[config.mk]
export PLATFORM = asap7
export DESIGN_NAME = ds_decimator
export DESIGN_NICKNAME = d
export VERILOG_FILES = /design/src/rtl/ds_pkg.sv /design/src/rtl/clk_en_div.sv /design/src/rtl/ds_decimator.sv
export SDC_FILE = /design/constraint.sdc
export NUM_CORES = 1
export LEC_CHECK = 0
export ABC_AREA = 1
export ABC_CLOCK_PERIOD_IN_PS = 850
export BUFFER_PORTS_ARGS = -buffer_cell BUFx4_ASAP7_75t_R
export CAP_MARGIN = 5
export CORE_ASPECT_RATIO = 0.9
export CORE_MARGIN = 2
export CORE_UTILIZATION = 50
export CORNER = BC
export CTS_BUF_LIST = BUFx4_ASAP7_75t_R BUFx8_ASAP7_75t_R BUFx16f_ASAP7_75t_R
export DETAILED_ROUTE_END_ITERATION = 6
export HOLD_SLACK_MARGIN = 8.0
export PLACE_DENSITY = 0.64
export SYNTH_ARGS = -nofsm -noshare
export SYNTH_HDL_FRONTEND = slang
export SYNTH_HIERARCHICAL = 1
export SYNTH_MINIMUM_KEEP_SIZE = 0
export SYNTH_SLANG_ARGS = --single-unit
[constraint.sdc]
# times in ps, capacitances in fF
create_clock -name clk_i -period 850 [get_ports clk_i]
set_input_delay 85 -clock clk_i [delete_from_list [all_inputs] [get_ports clk_i]]
set_output_delay 85 -clock clk_i [all_outputs]
set_load 2 [all_outputs]
[src/rtl/ds_pkg.sv]
// Shared constants and types for the delta-sigma audio path (modulator and decimator).
package ds_pkg;

  localparam int CLK_DIV_DEF    = 5;
  localparam int DECIM_LOG2_DEF = 8;
  localparam int AUDIO_W        = 14;
  localparam int AUDIO_MAX      = 8191;
  localparam int AUDIO_MIN      = -8192;

  typedef logic signed [AUDIO_W-1:0] audio_t;

  // A third-order CIC with ratio 2^d has gain 2^(3d); one extra bit carries the sign.
  function automatic int cic_width(input int decim_log2);
    return 3 * decim_log2 + 1;
  endfunction

  function automatic int out_shift(input int cic_w);
    return cic_w - 1 - (AUDIO_W - 1);
  endfunction

  localparam int CIC_W_DEF     = cic_width(DECIM_LOG2_DEF);
  localparam int OUT_SHIFT_DEF = out_shift(CIC_W_DEF);

endpackage

[src/rtl/clk_en_div.sv]
// Clock-enable divider: en pulses for one clk_i cycle every CLK_DIV cycles.
module clk_en_div #(
  parameter int CLK_DIV = 5
) (
  input  logic clk_i,
  input  logic rst_ni,
  output logic en
);

  localparam int CNT_W = (CLK_DIV > 1) ? $clog2(CLK_DIV) : 1;

  logic [CNT_W-1:0] cnt_q;

  // en is registered, so the first pulse rises on the CLK_DIV-th edge after reset release.
  always_ff @(posedge clk_i or negedge rst_ni) begin
    if (!rst_ni) begin
      cnt_q <= '0;
      en    <= 1'b0;
    end else if (cnt_q == CNT_W'(CLK_DIV - 1)) begin
      cnt_q <= '0;
      en    <= 1'b1;
    end else begin
      cnt_q <= cnt_q + CNT_W'(1);
      en    <= 1'b0;
    end
  end

endmodule

[src/rtl/ds_decimator.sv]
// Third-order CIC decimator turning a 1-bit delta-sigma stream into 14-bit PCM.
module ds_decimator
  import ds_pkg::*;
#(
  parameter int CLK_DIV    = CLK_DIV_DEF,
  parameter int DECIM_LOG2 = DECIM_LOG2_DEF
) (
  input  logic        clk_i,
  input  logic        rst_ni,
  input  logic        bit_i,
  output logic [13:0] audio_o,
  output logic        audio_valid_o
);

  localparam int CW = cic_width(DECIM_LOG2);
  localparam int SH = out_shift(CW);
  localparam logic signed [CW-1:0] SAT_HI  = CW'(AUDIO_MAX);
  localparam logic signed [CW-1:0] SAT_LO  = CW'(AUDIO_MIN);
  localparam logic signed [CW-1:0] FS_WRAP = {1'b1, {(CW-1){1'b0}}};

  logic sync_q1, sync_q2;
  logic en;

  logic signed [CW-1:0] x;
  logic signed [CW-1:0] i1_q, i2_q, i3_q, i1_d, i2_d, i3_d;
  logic [DECIM_LOG2-1:0] dcnt_q;
  logic                  dec_strobe;
  logic [1:0]            warm_q;
  logic                  warm_done;

  logic signed [CW-1:0] c1_q, c2_q, c3_q, d1_q, d2_q, d3_q;
  logic                 ld1_q, ld2_q;
  logic                 emit1_q, emit2_q, emit3_q;
  logic                 pos1_q, pos2_q, pos3_q;
  logic signed [CW-1:0] shifted;
  audio_t               audio_next;

  always_ff @(posedge clk_i or negedge rst_ni) begin
    if (!rst_ni) begin
      sync_q1 <= 1'b0;
      sync_q2 <= 1'b0;
    end else begin
      sync_q1 <= bit_i;
      sync_q2 <= sync_q1;
    end
  end

  clk_en_div #(.CLK_DIV(CLK_DIV)) u_clk_en_div (
    .clk_i  (clk_i),
    .rst_ni (rst_ni),
    .en     (en)
  );

  always_comb begin
    x          = sync_q2 ? CW'(1) : '1;
    i1_d       = i1_q + x;
    i2_d       = i2_q + i1_d;
    i3_d       = i3_q + i2_d;
    dec_strobe = en && (dcnt_q == '1);
    warm_done  = (warm_q == 2'd3);
  end

  always_ff @(posedge clk_i or negedge rst_ni) begin
    if (!rst_ni) begin
      i1_q   <= '0;
      i2_q   <= '0;
      i3_q   <= '0;
      dcnt_q <= '0;
    end else if (en) begin
      i1_q   <= i1_d;
      i2_q   <= i2_d;
      i3_q   <= i3_d;
      dcnt_q <= dcnt_q + 1'b1;
    end
  end

  // Exactly +/-full scale is 2^(CW-1), which aliases to the same CW-bit pattern for both
  // signs. Only an all-equal window produces it, so the bit seen at the strobe resolves it.
  always_comb begin
    shifted = c3_q >>> SH;
    if ((c3_q == FS_WRAP) && pos3_q)  audio_next = audio_t'(AUDIO_MAX);
    else if (shifted > SAT_HI)        audio_next = audio_t'(AUDIO_MAX);
    else if (shifted < SAT_LO)        audio_next = audio_t'(AUDIO_MIN);
    else                              audio_next = shifted[AUDIO_W-1:0];
  end

  // audio_valid_o is a one-cycle strobe with no back-pressure; audio_o holds until the next one.
  always_ff @(posedge clk_i or negedge rst_ni) begin
    if (!rst_ni) begin
      c1_q          <= '0;
      c2_q          <= '0;
      c3_q          <= '0;
      d1_q          <= '0;
      d2_q          <= '0;
      d3_q          <= '0;
      ld1_q         <= 1'b0;
      ld2_q         <= 1'b0;
      emit1_q       <= 1'b0;
      emit2_q       <= 1'b0;
      emit3_q       <= 1'b0;
      pos1_q        <= 1'b0;
      pos2_q        <= 1'b0;
      pos3_q        <= 1'b0;
      warm_q        <= 2'd0;
      audio_o       <= '0;
      audio_valid_o <= 1'b0;
    end else begin
      ld1_q         <= dec_strobe;
      ld2_q         <= ld1_q;
      emit1_q       <= dec_strobe && warm_done;
      emit2_q       <= emit1_q;
      emit3_q       <= emit2_q;
      audio_valid_o <= emit3_q;
      if (dec_strobe) begin
        c1_q   <= i3_d - d1_q;
        d1_q   <= i3_d;
        pos1_q <= sync_q2;
        if (!warm_done) warm_q <= warm_q + 2'd1;
      end
      if (ld1_q) begin
        c2_q   <= c1_q - d2_q;
        d2_q   <= c1_q;
        pos2_q <= pos1_q;
      end
      if (ld2_q) begin
        c3_q   <= c2_q - d3_q;
        d3_q   <= c2_q;
        pos3_q <= pos2_q;
      end
      if (emit3_q) audio_o <= audio_next;
    end
  end

endmodule

==> qor.yml, run 1 <==
dr_wl_m3_mm: 2.81
syn_avg_cell_area_um2: 0.128
fin_tns_setup_ps: 0
synthCells: 2448
timing.slew.headroom: 0.190
path_clk_slew_ps: 15
routed_wirelength_mm: 5.48
m2_usage: 0.197
worstSetupPathType: "reg2reg"
cts.sink_count: 264
grt_pass1_vias: 18700
endpoint_kind: "register"
synth_largest_area_cell: "DFFASRHQNx1"
rsz0062_at_grt: "no"
final_common_cell: "NOR2x1"
grt_pass1_wl_mm: 9.20
cts_max_level: 1
clkLatencyLatePin_ps: 69
worstReg2RegEnd: "c1_q[24]$_DFFE_PN0P_"
clk_path_buf_depth: 3
start_util: 0.507
layout_setup_ws_ps: 88.0
overflow: 0
dp_hpwl_mm: 4.25
tightest_slew_ps: 259
top_usage_layer: "M2"
cts_resized: 0
final_nets: 2723
drt-initial-drc-count: 396
core.rowCount: 87
min_from: "bit_i"
hold_viol_final: 0
portBuffers: 17
dr_total_vias: 20000
numCtsBuffers: 16
ys_warn_count: 33
post-route-min-period_ps: 762
wl_per_cell_um: 1.88
ys_types: 44
critPathLaunchType: "register"
grt_usage: 0.0792
maxCapViolations: 0
synth.area.top_cells: "DFFASRHQNx1 32%, NOR2x1 11%, AOI21x1 7.6%"
cp_max_fo: 5
r2r_cells: 27
post-place-ws_ps: 93.4
ant_nets: 0
design_area_um2: 335
required_ps: 900
netlist_area_um2: 313
finalMaxSlewViolations: 0
yosysTopAreaCellShare: 0.319
route.layer.m2.wl_mm: 2.33
ys_seq_area_frac: 0.319
num_antenna_cells: 0
fmax_ghz: 1.31
reg2reg_from: "i1_q[0]$_DFFE_PN0P_"
status: "completed"
layout_common_cells: "402 x NOR2x1, 352 x INVx1, 264 x DFFASRHQNx1, 264 x TIEHIx1, 261 x AO21x1"
io_pins: 18
finalSetupViolCount: 0
reg2reg_slack_ps: 88
skew_ps: 7.79
root_buffer: "BUFx8"
area_growth_pct: 6.82
cp.arrival_ps: 812
viasPerCell: 6.86
period_share: 0.896
synthArstFlopShare: 1.00
first_pass_iters: 6
use_m4: 0.00921
synthFlopType: "DFFASRHQNx1"
hold_class: "in2reg"
core_area_um2: 618
drc: 0
dieArea_um2: 843
die_y_um: 27.7
globalplace.congestion: 0.573
cts_setup_buffers: 0
grt_max_degree: 121
holdPathEnd: "sync_q1$_DFF_PN0_"
min_path_cells: 1
hold_buffers: 0
grt_util_m3: 0.168
die_x_um: 30.4
drive_above_1_share: 0.126
synth_seq_cells: 264
route.m4.wl_um: 254
cts_tree: "built"
postPlaceCellArea_um2: 328
layer usage:
metal / up-vias / share of wire
M1: 8026 / -
M2: 11400 / 0.42
M3: 540 / 0.51
M4: 47 / 0.046
M5: 0 / 0.016
M6: 0 / 0
M7: - / 0
worst max path at each step:
stage | start | endpoint
after floorplan | sync_q2$_DFF_PN0_ | c1_q[24]$_DFFE_PN0P_
after global placement | i1_q[0]$_DFFE_PN0P_ | c1_q[24]$_DFFE_PN0P_
after detailed placement | i1_q[0]$_DFFE_PN0P_ | c1_q[24]$_DFFE_PN0P_
after CTS | i1_q[0]$_DFFE_PN0P_ | c1_q[24]$_DFFE_PN0P_
after global routing | i1_q[0]$_DFFE_PN0P_ | c1_q[24]$_DFFE_PN0P_
final | i1_q[0]$_DFFE_PN0P_ | c1_q[24]$_DFFE_PN0P_
worst max-delay path: stages (launching register included):
cell and delay (ps):
DFFASRHQNx1 61, FAx1 83, FAx1 30, INVx1 22, FAx1 66, FAx1 26, INVx1 15, FAx1 25
FAx1 37, NOR3x1 22, OAI21x1 15, OAI21x1 10, NAND2x1 16, OAI21x1 18, NAND2x1 18, AOI21x1 13
NAND2x1 20, AO21x1 16, AND3x1 18, OA22x2 19, FAx1 66, XOR2x2 33, INVx1 16, NOR3x1 20
AOI21x1 14, OAI21x1 12, XOR2x1 19, OAI21x1 9
state kept, by name, indices dropped and copies added (netlist names), 2 cells and up:
| register | flops |
|---|---|
| d1_q | 25 |
| d3_q | 25 |
| dcnt_q | 8 |
| i2_q | 25 |
| audio_o | 14 |
| i1_q | 25 |
| c1_q | 25 |
| i3_q | 25 |
| d2_q | 25 |
| c2_q | 25 |
| c3_q | 25 |
| u_clk_en_div/cnt_q | 3 |
| warm_q | 2 |
cell usage after synthesis (16+ instances only):
library cell	instances
NOR2x1	402
NAND2x1	208
NOR3x1	20
AND3x1	31
BUFx2	58
AND2x2	41
NAND2x2	24
AOI22x1	16
INVx1	356
DFFASRHQNx1	264
OA21x2	34
FAx1	32
NAND3x1	55
AOI21x1	205
AO21x1	261
OAI21x1	203
XOR2x2	89
NOR2x2	19
XNOR2x2	47
logic make-up after synthesis:
group / count (synthesis) / synth area share
compound gates: 761 / 0.264
xor+xnor: 139 / 0.0713
fa+ha+maj: 37 / 0.0229
buf+inv: 433 / 0.0686
flops: 264 / 0.319
other cells: 2 / 0.000279
simple gates: 812 / 0.254
final cells by class:
| type | count | area, µm² |
|---|---|---|
| fill | 3347 | 283 |
| multi-input combinational | 1749 | 192 |
| sequential | 264 | 100 |
| inverter | 368 | 16.3 |
| tie | 264 | 11.5 |
| tap | 218 | 6.36 |
| clock buffer | 19 | 5.37 |
| timing repair buffer | 25 | 2.57 |
| clock inverter | 9 | 0.758 |
stage by stage:
stage | instances | util | hold slack, ps
final | 2916 | 0.542 | 20.4
after CTS | 2916 | 0.542 | 15.5
after floorplan | 2710 | - | 30.8
after detailed placement | 2888 | 0.532 | 32.1
after global placement | 2888 | 0.532 | 31.9
after global routing | 2916 | 0.542 | 16.1
Power of run 1 is not shown: default switching activity piles up to over one toggle a cycle in this logic, so the estimate is an artifact.
==> run 2, diff against run 1 <==
- CORE_ASPECT_RATIO: 0.9 -> 2
==> qor.yml, run 2 (synthesis gave the netlist of run 1 again) <==
path_clk_slew_ps: 19  # +4 ps
maxCapViolations: 0  # unchanged
required_ps: 898  # -2 ps
globalplace.congestion: 0.600  # +4.8%
first_pass_iters: 4  # -2
failed_checks: "slew limit"
drive_above_1_share: 0.125  # -0.000649
grt_max_degree: 93  # -23%
clkLatencyLatePin_ps: 67  # -2 ps
final_nets: 2723  # unchanged
fmax_ghz: 1.30  # -0.96%
reg2reg_from: "sync_q2$_DFF_PN0_"
ant_nets: 0  # unchanged
layout_common_cells: "402 x NOR2x1, 352 x INVx1, 264 x DFFASRHQNx1, 264 x TIEHIx1, 261 x AO21x1"
worstReg2RegEnd: "c1_q[24]$_DFFE_PN0P_"
cts_resized: 0  # unchanged
drc: 0  # unchanged
root_buffer: "BUFx8"
status: "complete, but fails checks"
dieArea_um2: 855  # +1.4%
hold_class: "in2async"
wl_per_cell_um: 1.94  # +3.0%
period_share: 0.905  # +0.00870
cts_max_level: 1  # unchanged
drt-initial-drc-count: 340  # -14%
clk_path_buf_depth: 3  # unchanged
finalMaxSlewViolations: 4  # +4
cpMostUsedCell: "FAx1"
post-route-min-period_ps: 769  # +7.40 ps
core.rowCount: 130  # +49%
r2r_cells: 28  # +3.7%
rsz0062_at_grt: "no"
routed_wirelength_mm: 5.72  # +4.4%
timing.slew.headroom: -0.00298  # -0.193
postPlaceCellArea_um2: 330  # +0.42%
cpPeakStageDelay_ps: 77  # -6 ps
worstSetupPathType: "reg2reg"
grt_usage: 0.0809  # +0.00161
tightest_slew_ps: 321  # +61.7 ps
overflow: 0  # unchanged
hold_viol_final: 0  # unchanged
core_area_um2: 618  # about the same
die_x_um: 21.7  # -29%
crit_path_start: "sync_q2$_DFF_PN0_"
hold_buffers: 0  # unchanged
utilization: 0.544  # +0.00238
dp_hpwl_mm: 4.64  # +9.1%
fin_tns_setup_ps: 0  # unchanged
crit_slowest_cell: "FAx1"
finalSetupViolCount: 0  # unchanged
cts_setup_buffers: 0  # unchanged
cp_max_fo: 7  # +2
die_y_um: 39.4  # +42%
dr_total_vias: 20000  # -0.31%
skew_ps: 7.24  # -0.549 ps
num_antenna_cells: 0  # unchanged
reg2reg_slack_ps: 81  # -7 ps
critPathLaunchType: "register"
cts.sink_count: 264  # unchanged
start_util: 0.507  # about the same
area_growth_pct: 7.32
final_common_cell: "NOR2x1"
portBuffers: 17  # unchanged
io_pins: 18  # unchanged
cts_tree: "built"
cp-endpoint: "c1_q[24]$_DFFE_PN0P_"
grt_pass1_wl_mm: 9.41  # +2.3%
grt_pass1_vias: 19600  # +4.9%
numCtsBuffers: 15  # -1
endpoint_kind: "register"
n_fill_cell: 3409  # +1.9%
viasPerCell: 6.75  # -1.7%
cp.arrival_ps: 817  # +6 ps
design_area_um2: 336  # +0.47%
==> run 2: changes by cell type in the layout (fill, tap and decap cells not counted) <==
cell          change
BUFx16f           -2
BUFx4             +3
BUFx6f            +1
BUFx8             -1
CKINVDCx5p33      +1
CKINVDCx6p67      +1
CKINVDCx8         +2
INVx2             -3
INVx3             +2
INVx4             -2
INVx5             -4
==> run 2: worst max-delay path, delay by kind of cell (launching register included) <==
kind	cells	cell delay (ps)
adders and majority gates	7	323
buffers and inverters	4	77
xor gates and xnor gates	2	52
AOI/OAI and AO/OA	9	130
and+or+nand+nor	6	119
DFF	1	43
==> run 2: worst min path at each step <==
stage                                      to  slack, ps              start  depth (start not counted)
after floorplan             emit2_q$_DFF_PN0_         31  emit1_q$_DFF_PN0_                          1
after global placement      emit3_q$_DFF_PN0_         31  emit2_q$_DFF_PN0_                          1
after detailed placement    emit2_q$_DFF_PN0_         31  emit1_q$_DFF_PN0_                          1
after CTS                   sync_q1$_DFF_PN0_         19              bit_i                          1
after global routing        sync_q1$_DFF_PN0_         16              bit_i                          1
final                     d3_q[7]$_DFFE_PN0P_         22             rst_ni                          1
==> run 2: routing by layer <==
metal  part of all wire  wire [µm]  vias to the layer above  GRT usage
M7                    0          0                        -          0
M6                    0          0                        0          0
M5                0.014         80                        0     0.0118
M4                0.030        171                       42    0.00694
M3                 0.64       3650                      366      0.217
M2                 0.32       1820                    11500      0.145
M1                    -          -                     8025          -
==> run 2: layout make-up <==
class / count / area [µm²] / area share
Tap cell: 260 / 7.58 / 0.0226
Multi-Input combinational cell: 1749 / 192 / 0.570
Timing Repair Buffer: 26 / 2.71 / 0.00807
Clock inverter: 6 / 1.46 / 0.00434
Sequential cell: 264 / 100 / 0.298
Clock buffer: 19 / 4.86 / 0.0144
Inverter: 368 / 16.3 / 0.0486
Tie cell: 264 / 11.5 / 0.0343
==> run 2: stage by stage <==
step | setup WS [ps] | hold WS [ps] | cells
2_1_floorplan | 100 | 30.8 | 2710
3_3_place_gp | 90.1 | 31.1 | 2931
3_5_place_dp | 80.9 | 31.2 | 2931
4_1_cts | 76.9 | 19.0 | 2956
5_1_grt | 42.8 | 16.3 | 2956
6_report | 80.6 | 22.4 | 2956
Power of run 2 is left out for the same reason.
==> run 3, diff against run 2 <==
- CORE_UTILIZATION: 50 -> 30
- PLACE_DENSITY: 0.64 -> 0.42
==> qor.yml, run 3 (synthesis gave the netlist of run 1 again) <==
status: "completed"
numCtsBuffers: 16  # +1
worstSetupPathType: "reg2reg"
num_antenna_cells: 0  # unchanged
die_y_um: 49.7  # +26%
hold_viol_final: 0  # unchanged
final_nets: 2728  # +0.18%
drt-initial-drc-count: 341  # +0.29%
io_pins: 18  # unchanged
regArea_um2: 100  # unchanged
first_pass_iters: 4  # unchanged
ant_nets: 0  # unchanged
reg2reg_from: "i1_q[0]$_DFFE_PN0P_"
n_fill_cell: 5024  # +47%
dr_total_vias: 20000  # +0.14%
clkLatencyLatePin_ps: 63  # -4 ps
fin_tns_setup_ps: 0  # unchanged
grt_max_degree: 86  # -7.5%
hold_buffers: 0  # unchanged
final_common_cell: "NOR2x1"
cts.sink_count: 264  # unchanged
cts_resized: 0  # unchanged
timing.slew.headroom: 0.217  # +0.220
r2r_cells: 27  # -3.6%
layout_setup_ws_ps: 78.0  # -2.61 ps
overflow: 0  # unchanged
core.rowCount: 168  # +29%
worstReg2RegEnd: "c1_q[24]$_DFFE_PN0P_"
post-route-min-period_ps: 772  # +2.61 ps
cts_tree: "built"
holdPathEnd: "sync_q1$_DFF_PN0_"
wl_per_cell_um: 2.24  # +16%
multi_input_area_um2: 192  # unchanged
globalplace.congestion: 0.578  # -3.6%
finalMaxSlewViolations: 0  # -4
route.m4.wl_um: 152  # -11%
tightest_slew_ps: 251  # -70.4 ps
critPathLaunchType: "register"
route.layer.m2.wl_mm: 2.18  # +20%
grt_pass1_vias: 19300  # -1.6%
drive_above_1_share: 0.127  # +0.00194
utilization: 0.328  # -0.216
viasPerCell: 6.58  # -2.6%
required_ps: 893  # -5 ps
design_area_um2: 339  # +0.91%
drc: 0  # unchanged
path_clk_slew_ps: 15  # -4 ps
clk_path_buf_depth: 3  # unchanged
fmax_ghz: 1.30  # -0.34%
portBuffers: 17  # unchanged
maxCapViolations: 0  # unchanged
rsz0062_at_grt: "no"
dr_wl_m3_mm: 4.39  # +20%
reg2reg_slack_ps: 78  # -3 ps
grt_usage: 0.0611  # -0.0197
core_area_um2: 1030  # +67%
endpoint_kind: "register"
postPlaceCellArea_um2: 332  # +0.76%
min_path_cells: 1
routed_wirelength_mm: 6.81  # +19%
dp_hpwl_mm: 5.48  # +18%
grt_pass1_wl_mm: 10.6  # +12%
cts_max_level: 1  # unchanged
cp.arrival_ps: 815  # -2 ps
die_x_um: 26.8  # +24%
finalSetupViolCount: 0  # unchanged
period_share: 0.908  # +0.00307
dieArea_um2: 1330  # +56%
root_buffer: "BUFx16f"
min_from: "bit_i"
cts_setup_buffers: 0  # unchanged
hold_class: "in2reg"
skew_ps: 9.66  # +2.41 ps
layout_common_cells: "402 x NOR2x1, 352 x INVx1, 264 x DFFASRHQNx1, 264 x TIEHIx1, 261 x AO21x1"
post-place-ws_ps: 78.1  # -2.74 ps
area_growth_pct: 8.30
cp_max_fo: 5  # -2
start_util: 0.303  # -0.204
[run 3: cell count changes in the layout (fill, tap and decap cells not counted)]
| cell | delta |
|---|---|
| BUFx4 | -1 |
| BUFx3 | +5 |
| BUFx16f | +5 |
| INVx4 | +2 |
| BUFx6f | -1 |
| BUFx8 | -3 |
| CKINVDCx8 | -2 |
| INVx2 | +2 |
| INVx3 | -1 |
[run 3: how the worst max path moves through the flow]
stage	from	endpoint	slack [ps]	cells past startpoint
floorplan	sync_q2$_DFF_PN0_	c1_q[24]$_DFFE_PN0P_	100	30
global placement	i1_q[0]$_DFFE_PN0P_	c1_q[24]$_DFFE_PN0P_	79	27
detailed placement	i1_q[0]$_DFFE_PN0P_	c1_q[24]$_DFFE_PN0P_	78	27
CTS	i1_q[0]$_DFFE_PN0P_	c1_q[24]$_DFFE_PN0P_	69	27
global route	i1_q[0]$_DFFE_PN0P_	c1_q[24]$_DFFE_PN0P_	43	27
finish	i1_q[0]$_DFFE_PN0P_	c1_q[24]$_DFFE_PN0P_	78	27
[run 3: routing by layer]
layer | up-vias | track usage | share of wire
M1 | 8034 | - | -
M2 | 11600 | 0.108 | 0.32
M3 | 335 | 0.165 | 0.64
M4 | 43 | 0.00532 | 0.022
M5 | 0 | 0.00836 | 0.013
M6 | 0 | 0 | 0
M7 | - | 0 | 0
[run 3: layout make-up]
class / count / area share
sequential: 264 / 0.295
clock buffer: 20 / 0.0172
clock inverter: 7 / 0.00305
multi-input combinational: 1749 / 0.565
inverter: 368 / 0.0482
tie: 264 / 0.0340
timing repair buffer: 30 / 0.00885
tap: 336 / 0.0289
[run 3: critical path, stage by stage (launching register included)]
cell	delay [ps]
DFFASRHQNx1	62
FAx1	82
FAx1	30
INVx1	22
FAx1	66
FAx1	25
INVx1	15
FAx1	25
FAx1	38
NOR3x1	23
OAI21x1	16
OAI21x1	10
NAND2x1	16
OAI21x1	19
NAND2x1	21
AOI21x1	15
NAND2x1	22
AO21x1	18
AND3x1	18
OA22x2	18
FAx1	64
XOR2x2	33
INVx1	16
NOR3x1	20
AOI21x1	13
OAI21x1	11
XOR2x1	19
OAI21x1	9
[run 3: metrics by stage]
stage          std cells  hold slack (ps)
6_report            3038             30.4
2_1_floorplan       2710             30.8
3_5_place_dp        3011             31.3
3_3_place_gp        3011             31.1
5_1_grt             3038             25.1
4_1_cts             3038             20.2
Power of run 3 is left out for the same reason.
